$ cat src/rtl/alu_dbg_pkg.sv
// Shared definitions for the ALU debug/observation blocks.
//   TS_W_DEF  : default timestamp width
//   DEPTH_DEF : default event FIFO depth
//   event_t   : one captured level change, level in the MSB above its timestamp
package alu_dbg_pkg;

    localparam int TS_W_DEF  = 16;
    localparam int DEPTH_DEF = 8;

    // "time" is a reserved word, hence time_tag.
    typedef struct packed {
        logic                level;
        logic [TS_W_DEF-1:0] time_tag;
    } event_t;

endpackage

$ cat src/rtl/sync_fifo.sv
// Parameterized show-ahead synchronous FIFO.
//   clk    : rising-edge clock
//   rst_b  : synchronous reset, active-low; empties the FIFO
//   push   : write wdata (accepted when not full, or when full with a pop)
//   wdata  : write data
//   pop    : remove head entry (ignored when empty)
//   rdata  : head entry, valid while empty==0
//   full   : count==DEPTH
//   empty  : count==0
//   count  : entries held, 0..DEPTH
// DEPTH must be a power of 2 (pointers wrap by natural overflow) and >= 2.
module sync_fifo #(
    parameter int  WIDTH  = 17,
    parameter int  DEPTH  = 8,
    localparam int ADDR_W = $clog2(DEPTH)
) (
    input  logic              clk,
    input  logic              rst_b,
    input  logic              push,
    input  logic [WIDTH-1:0]  wdata,
    input  logic              pop,
    output logic [WIDTH-1:0]  rdata,
    output logic              full,
    output logic              empty,
    output logic [ADDR_W:0]   count
);

    logic [WIDTH-1:0]  mem [DEPTH];
    logic [ADDR_W-1:0] wr_ptr;
    logic [ADDR_W-1:0] rd_ptr;
    logic              do_push;
    logic              do_pop;

    assign empty   = (count == '0);
    assign full    = (count == (ADDR_W+1)'(DEPTH));
    assign do_pop  = pop && !empty;
    // A push into a full FIFO is accepted only when a pop frees the slot
    // in the same cycle; the write lands on the slot being vacated.
    assign do_push = push && (!full || do_pop);
    assign rdata   = mem[rd_ptr];

    always_ff @(posedge clk) begin
        if (!rst_b) begin
            wr_ptr <= '0;
            rd_ptr <= '0;
            count  <= '0;
        end else begin
            if (do_push) wr_ptr <= wr_ptr + 1'b1;
            if (do_pop)  rd_ptr <= rd_ptr + 1'b1;
            case ({do_push, do_pop})
                2'b10:   count <= count + 1'b1;
                2'b01:   count <= count - 1'b1;
                default: count <= count;
            endcase
        end
    end

    // Storage needs no reset: contents are only visible through rd_ptr
    // while the FIFO is non-empty.
    always_ff @(posedge clk) begin
        if (do_push) mem[wr_ptr] <= wdata;
    end

endmodule

$ cat src/rtl/edge_event_capture.sv
// Observer for a single-bit synchronous signal. Every level change of D_in
// (while enabled) is tagged with a free-running timestamp and queued in a
// show-ahead FIFO that a consumer drains via Rd_valid/Rd_ready.
//   Clk      : rising-edge clock
//   Reset    : synchronous reset, active-low
//   En       : capture enable; timestamp advances and edges are recorded only when 1
//   D_in     : observed signal, synchronous to Clk
//   Clr_ovf  : pulse clearing Overflow (a same-cycle drop wins)
//   Rd_ready : consumer accepts head entry
//   Rd_valid : FIFO not empty
//   Rd_level : level of D_in after the head edge (0 when empty)
//   Rd_time  : timestamp of the head edge (0 when empty)
//   Count    : entries held, 0..DEPTH
//   Overflow : sticky, an edge was dropped because the FIFO was full
module edge_event_capture
    import alu_dbg_pkg::*;
#(
    parameter int  TS_W   = TS_W_DEF,
    parameter int  DEPTH  = DEPTH_DEF,
    localparam int ADDR_W = $clog2(DEPTH)
) (
    input  logic              Clk,
    input  logic              Reset,
    input  logic              En,
    input  logic              D_in,
    input  logic              Clr_ovf,
    input  logic              Rd_ready,
    output logic              Rd_valid,
    output logic              Rd_level,
    output logic [TS_W-1:0]   Rd_time,
    output logic [ADDR_W:0]   Count,
    output logic              Overflow
);

    logic [TS_W-1:0] ts_q;
    logic            d_prev;
    logic            ovf_q;
    logic            edge_det;
    logic            fifo_pop;
    logic            fifo_full;
    logic            fifo_empty;
    logic            drop;
    logic [TS_W:0]   fifo_rdata;

    assign edge_det = En && (D_in != d_prev);
    assign fifo_pop = !fifo_empty && Rd_ready;
    // Full with a simultaneous pop still accepts the new entry.
    assign drop     = edge_det && fifo_full && !fifo_pop;

    // d_prev tracks D_in even while disabled so that enabling never sees a
    // stale level and reports a spurious edge.
    always_ff @(posedge Clk) begin
        if (!Reset) begin
            ts_q   <= '0;
            d_prev <= 1'b0;
            ovf_q  <= 1'b0;
        end else begin
            d_prev <= D_in;
            if (En) ts_q <= ts_q + 1'b1;
            if (drop)         ovf_q <= 1'b1;
            else if (Clr_ovf) ovf_q <= 1'b0;
        end
    end

    sync_fifo #(
        .WIDTH (TS_W + 1),
        .DEPTH (DEPTH)
    ) u_fifo (
        .clk   (Clk),
        .rst_b (Reset),
        .push  (edge_det),
        .wdata ({D_in, ts_q}),
        .pop   (fifo_pop),
        .rdata (fifo_rdata),
        .full  (fifo_full),
        .empty (fifo_empty),
        .count (Count)
    );

    assign Rd_valid = !fifo_empty;
    assign Rd_level = Rd_valid ? fifo_rdata[TS_W]     : 1'b0;
    assign Rd_time  = Rd_valid ? fifo_rdata[TS_W-1:0] : '0;
    assign Overflow = ovf_q;

endmodule

$ cat config.mk
export PLATFORM = asap7
export DESIGN_NAME = edge_event_capture
export DESIGN_NICKNAME = d
export VERILOG_FILES = /design/src/rtl/alu_dbg_pkg.sv /design/src/rtl/sync_fifo.sv /design/src/rtl/edge_event_capture.sv
export SDC_FILE = /design/constraint.sdc
export NUM_CORES = 1
export LEC_CHECK = 0
export BUFFER_PORTS_ARGS = -buffer_cell BUFx4_ASAP7_75t_R
export CAP_MARGIN = 5
export CORE_MARGIN = 3
export CORE_UTILIZATION = 30
export CORNER = WC
export CTS_CLUSTER_DIAMETER = 20
export CTS_CLUSTER_SIZE = 16
export DETAILED_ROUTE_END_ITERATION = 8
export GPL_TIMING_DRIVEN = 0
export PLACE_DENSITY = 0.57
export SLEW_MARGIN = 40
export SYNTH_ARGS = -nofsm -noshare
export SYNTH_HDL_FRONTEND = slang
export SYNTH_SLANG_ARGS = --single-unit
$ cat constraint.sdc
# times in ps, capacitances in fF
create_clock -name Clk -period 915 [get_ports Clk]
set_input_delay 45.75 -clock Clk [delete_from_list [all_inputs] [get_ports Clk]]
set_output_delay 45.75 -clock Clk [all_outputs]
set_load 0.5 [all_outputs]
==> metrics, run 1 <==
first-pass GRT wire length ~4800 um; share of cells above drive strength 1 ~28%; # setup viols final 0; worst endpoint required time 869 ps; CP top delay family buffers and inverters; gr usage total approximately 5.6%; pwr dens around 4800 nW/um^2; Crit Path Max Fanout 10; final wirelength between 3000 and 4000 um; Pins Over Slew Limit 0; CTS tree done; TritonCTS Buffers 17; RSZ-0062 raised after global routing false; fin crit period 636 ps; mapped cell area roughly 120 sq um; Root Buffer BUFx4; Hold Violations, Final 0; Clk Latency, worst-skew pair ~130 ps; number of global-route vias before repair about 8000; # port buffers 27; total number of vias between 9000 and 10000; RD Place Congestion between 0.5 and 0.6; # nets final 1007; status completed; Std-Cell Rows 73; Hold Path Class in2reg; Core Box Area roughly 400 sq um; post-synth cell types 32; Layout Cells excl Fill ~1200; Clk pin slew, worst setup/hold paths 27 ps; # diodes 0; Leak roughly 1700 nW; most frequent cells in the layout 167 x DFFHQNx1, 132 x AND4x1, 129 x AOI21x1, 94 x INVx1, 93 x BUFx2; critical setup path kind reg2out; VDD IR max between 2000 and 2500 uV; initial core utilization between 30 and 40%; most common cell after layout, fill and taps aside DFFHQNx1; Seq/Total Area, Yosys about two fifths; CP peak stage delay 123 ps; Critical-path top delay cell DFFHQNx1; Worst Hold Slack approximately 16 ps; Antenna Nets Post-Route 0; DRT Pass-1 Iters 3; post-layout util approximately 35%; htree depth 4; clk sinks between 150 and 200; largest net degree at the start of global routing 19; total gr overflow 0; Die Wd approximately 26 um; # DRC 0; Fillers 1883; placed insts about 1100; Startpoint Class flop; number of vias per cell roughly 8.0; hpwl dp around 2400 um; worst slack, placed between 400 and 500 ps; Die Area 687 sq um; syn nets between 900 and 1000; Async S/R FF share, synth 0%; CP Capture Type output port; cells after synthesis about 950; worst slew pin tran 125 ps; f_max between 1500 and 2000 MHz; final worst slack roughly 280 ps; Synth Register Bits around 170; Rel. slew slack just over 60%; Layout area overhead 12.1%; Max-Cap Viols 0; Design Area, Final about 140 sq um; total power draw approximately 660 uW; setup TNS 0 ps; dpl cell area 130 sq um; crit path buf inv count 3; Avg Inst Size Synth 0.129 sq um; commonest register cell after synthesis DFFHQNx1; crit-path cells INVx1, BUFx2, OA211x2, OR3x1, AND3x1, BUFx4; Iter 0 DRT Violations between 150 and 200; crit share post-route a little over two thirds; CP arrival slightly below 600 ps; Top-Level Pins 29; drt wl/cell about 2.8 um; Yosys Warn Count 1; clk buf depth 2; r2r setup slk 465 ps; skew final a little under 9 ps; Die Ht approximately 26 um
layer usage:
layer	global-route usage (%)	wire, um	vias up
M1	-	-	3463
M2	14.1	1420	5270
M3	10.7	1500	502
M4	1.62	288	23
M5	0.897	31	0
M6	0	0	0
M7	0	0	-
Yosys cell counts (2+ instances only):
cell	instances	area (sq um)
DFFHQNx1	167	48.7
AND4x1	132	13.5
AOI21x1	129	15.0
INVx1	94	4.11
BUFx2	88	6.42
NAND2x1	75	6.56
OA211x2	69	8.05
OR3x1	49	4.29
AND3x1	31	2.71
AO21x1	17	1.49
AND2x2	15	1.31
BUFx3	13	1.14
OR4x1	10	1.02
BUFx6f	9	1.31
AND4x2	8	0.933
OAI21x1	7	0.816
XOR2x2	5	0.802
AOI211x1	4	0.700
OR2x2	4	0.350
NOR2x1	3	0.262
OA21x2	3	0.306
XNOR2x2	3	0.481
AND5x1	2	0.233
AO22x1	2	0.262
AOI221x1	2	0.408
OR5x1	2	0.233
logic make-up (layout without fill, tap and decap cells):
group           Yosys count  after routing  share of synthesized area (%)
xor+xnor                  8              8                           1.05
buf+inv                 205            269                           10.7
simple gates            333            333                           25.8
compound gates          235            235                           22.5
fa+ha+maj                 1              1                          0.167
flops                   167            167                           39.8
power by group:
part	total [mW]	internal [mW]	switching, mW	leakage [nW]
Sequential	0.257	0.231	0.0260	523
Clock	0.158	0.0789	0.0795	111
Combinational	0.249	0.126	0.122	1070
registers in the layout, indices dropped and copies added (netlist names), named ones only:
name           count
u_fifo.wr_ptr      3
d_prev             1
ts_q              16
u_fifo.rd_ptr      3
u_fifo.mem       136
Overflow           1
u_fifo.count       4
worst paths after layout:
| kind | startpoint | end | cells past startpoint |
|---|---|---|---|
| hold reg to reg | u_fifo.mem[3][4] | u_fifo.mem[3][4] | 1 |
| setup / recovery | flop | Rd_time[3] | 6 |
| setup reg to reg | u_fifo.count[0] | u_fifo.count[2] | 8 |
| hold / removal | D_in | d_prev | 3 |
layout make-up:
cell class | instances | area, sq um | area share [%]
plain buffers | 111 | 9.04 | 6.58
clock buffers | 18 | 3.81 | 2.77
clock inverters | 14 | 3.65 | 2.65
inverters | 94 | 4.11 | 2.99
multi-input cells | 577 | 60.7 | 44.2
flip-flops and latches | 167 | 48.7 | 35.5
well taps | 146 | 4.26 | 3.10
repair buffers | 32 | 3.12 | 2.27
worst min-delay path, stage by stage:
cell	delay (ps)
BUFx4	36
BUFx2	45
AND2x2	40
what timing repair did:
item                                   in CTS  in global routing
endpoints found under the hold margin       8                  0
setup endpoints to repair                   0                  0
gates resized for setup                     0                  0
setup buffers                               0                  0
hold buffers                                5                  0
Power figures use the tool's default switching activity.
==> inputs of run 2 (changes only) <==
PLACE_DENSITY = 0.58   (was 0.57)
clock period = 520 ps   (was 915 ps; I/O delays follow)
==> metrics, run 2 (synthesized netlist as in run 1, its figures left out) <==
setup TNS -122 ps (-122 ps); gr usage total 5.70% (+0.057 points); Critical-path top delay cell DFFHQNx1; Design Area, Final 142 sq um (+3.1%); CTS tree done; # DRC 0 (unchanged); share of cells above drive strength 1 30.9% (+2.8 points); Switching Fraction 32.5% (-1.8 points); f_max about 1900 MHz; crit-path cells BUFx3, BUFx12f, BUFx12f, NAND2x1, OA211x2, OR3x1, AND3x1, BUFx4f; Antenna Nets Post-Route 0 (unchanged); P_sw 414 uW (+81%); htree depth 4 (unchanged); Rel. slew slack 69.4% (+8.6 points); dpl cell area 130 sq um (unchanged); Fillers 1894 (+0.58%); Crit Path Max Fanout 5 (-5); VDD IR max 3920 uV (+68%); skew final 9.54 ps (+0.891 ps); Iter 0 DRT Violations 233 (+32%); number of flip-flops in the largest register 136 (unchanged); number of global-route vias before repair 8107 (+1.6%); failing checks setup timing; Crit. path cell count 8 (+2); TritonCTS Buffers 17 (unchanged); total gr overflow 0 (unchanged); CP top delay family buffers and inverters; hpwl dp 2350 um (-0.68%); Layout Cells excl Fill 1174 (+1.3%); worst r2r path cells 8 (unchanged); hold_sp Reset; worst endpoint required time 494 ps (-375 ps); RD Place Congestion 0.564 (+0.90%); initial core utilization 30.9% (unchanged); Hold Violations, Final 0 (unchanged); register area 48.7 sq um (about the same); multi-input logic area 61.1 sq um (+0.77%); Reg with most FFs u_fifo.mem; Hold Path Class in2reg; Clk Latency, worst-skew pair 129 ps (about the same); largest net degree at the start of global routing 17 (-2); # setup viols final 15 (+15); status complete, but fails checks; total number of vias 9308 (+0.54%); fin crit period ~540 ps; Worst Hold Slack 4.49 ps (-11.8 ps); Top-Level Pins 29 (unchanged); Core Box Area 397 sq um (unchanged); DRT Pass-1 Iters 4 (+1); Root Buffer BUFx4; post-layout util 35.7% (+1.1 points); Max-Cap Viols 0 (unchanged); clk buf depth 2 (unchanged); Die Wd 26.2 um (unchanged); CP Capture Type output port; Comb pwr share 41.9% (+4.4 points); # diodes 0 (unchanged); total power draw 1.27 mW (+91%); critical setup path kind reg2out; CP peak stage delay 87 ps (-36 ps); share of total power in the clock network 22.5% (-1.3 points); first-pass GRT wire length 4790 um (+0.84%); number of vias per cell 7.93 (-0.74%); Sequential Power Share 35.6% (-3.1 points); clk sinks 167 (unchanged); pwr dens 8980 nW/um^2 (+86%); Die Area 687 sq um (unchanged); reg2reg start u_fifo.count[3]; Layout area overhead 15.6%; largest registers u_fifo.mem: 136 flops, ts_q: 16 flops, u_fifo.count: 4 flops; RSZ-0062 raised after global routing true; Std-Cell Rows 73 (unchanged); cell repeated most along the worst path BUFx12f; # port buffers 27 (unchanged); crit path buf inv count 4 (+1); crit share post-route 104%; most frequent cells in the layout 166 x DFFHQNx1, 132 x AND4x1, 129 x AOI21x1, 91 x INVx1, 81 x BUFx2; Int Pwr 857 uW (+97%); worst slew pin tran 97.8 ps (-27.5 ps); RR Endpoint u_fifo.count[2]; worst slack, placed 50.6 ps (-372 ps); placed insts 1122 (unchanged); Leak 1850 nW (+9.1%); final wirelength 3290 um (+1.4%); CP arrival 512 ps (-78 ps); Clk pin slew, worst setup/hold paths 25 ps (-2 ps); Startpoint Class flop; WHS Endpoint ts_q[10]; Pins Over Slew Limit 0 (unchanged); drt wl/cell 2.80 um (about the same); Die Ht 26.2 um (unchanged); final worst slack -18.3 ps (-297 ps); most common cell after layout, fill and taps aside DFFHQNx1; r2r setup slk 61 ps (-404 ps); # nets final 1022 (+1.5%); hold depth 5 (+2)
## run 2: changes by cell type in the layout (fill, tap and decap cells not counted), sizes merged
cell | previous run | this run
BUF | 161 | 179
CKINVDC | 10 | 3
INV | 98 | 102
## run 2: how the worst max path moves through the flow
stage	endpoint	slack, ps
3_3_place_gp	Rd_time[10]	49
4_1_cts	Rd_time[4]	-15
5_1_grt	Rd_time[4]	-31
2_1_floorplan	u_fifo.count[2]	106
3_5_place_dp	Rd_time[10]	51
6_report	Rd_time[4]	-18
## run 2: per-layer routing
layer	vias to the layer above	wire length, um	GRT usage [%]
M7	-	0	0.0329
M5	2	54	1.06
M3	511	1520	10.7
M2	5252	1400	14.1
M1	3493	-	-
M4	50	310	1.68
M6	0	2	0.0356
## run 2: layout make-up
| class | instances | area share, % |
|---|---|---|
| clock buffers | 21 | 3.22 |
| repair buffers | 47 | 4.13 |
| clock inverters | 11 | 1.29 |
| flip-flops and latches | 167 | 34.4 |
| inverters | 94 | 2.93 |
| plain buffers | 111 | 7.87 |
| well taps | 146 | 3.01 |
| multi-input cells | 577 | 43.2 |
## run 2: power by group through the flow
| stage | sequential [mW] | clock (mW) | combinational, mW |
|---|---|---|---|
| 6_report | 0.453 | 0.286 | 0.533 |
| 5_1_grt | 0.457 | 0.297 | 0.559 |
| 3_5_place_dp | 0.464 | 0 | 0.438 |
| 2_1_floorplan | 0.459 | 0 | 0.310 |
| 3_3_place_gp | 0.463 | 0 | 0.436 |
| 4_1_cts | 0.454 | 0.288 | 0.530 |
## run 2: tightest hold or removal path, cell delays in order
cell	delay [ps]
BUFx2	23
BUFx2	40
BUFx6f	38
OAI21x1	13
AOI21x1	11
## run 2: repair_timing
| action | 4_1_cts | 5_1_grt |
|---|---|---|
| pin swaps | 54 | 35 |
| setup buffers | 3 | 0 |
| gates cloned | 8 | 0 |
| hold buffers | 9 | 0 |
| setup endpoints to repair | 18 | 17 |
| resized for setup | 106 | 10 |
| endpoints found under the hold margin | 29 | 0 |
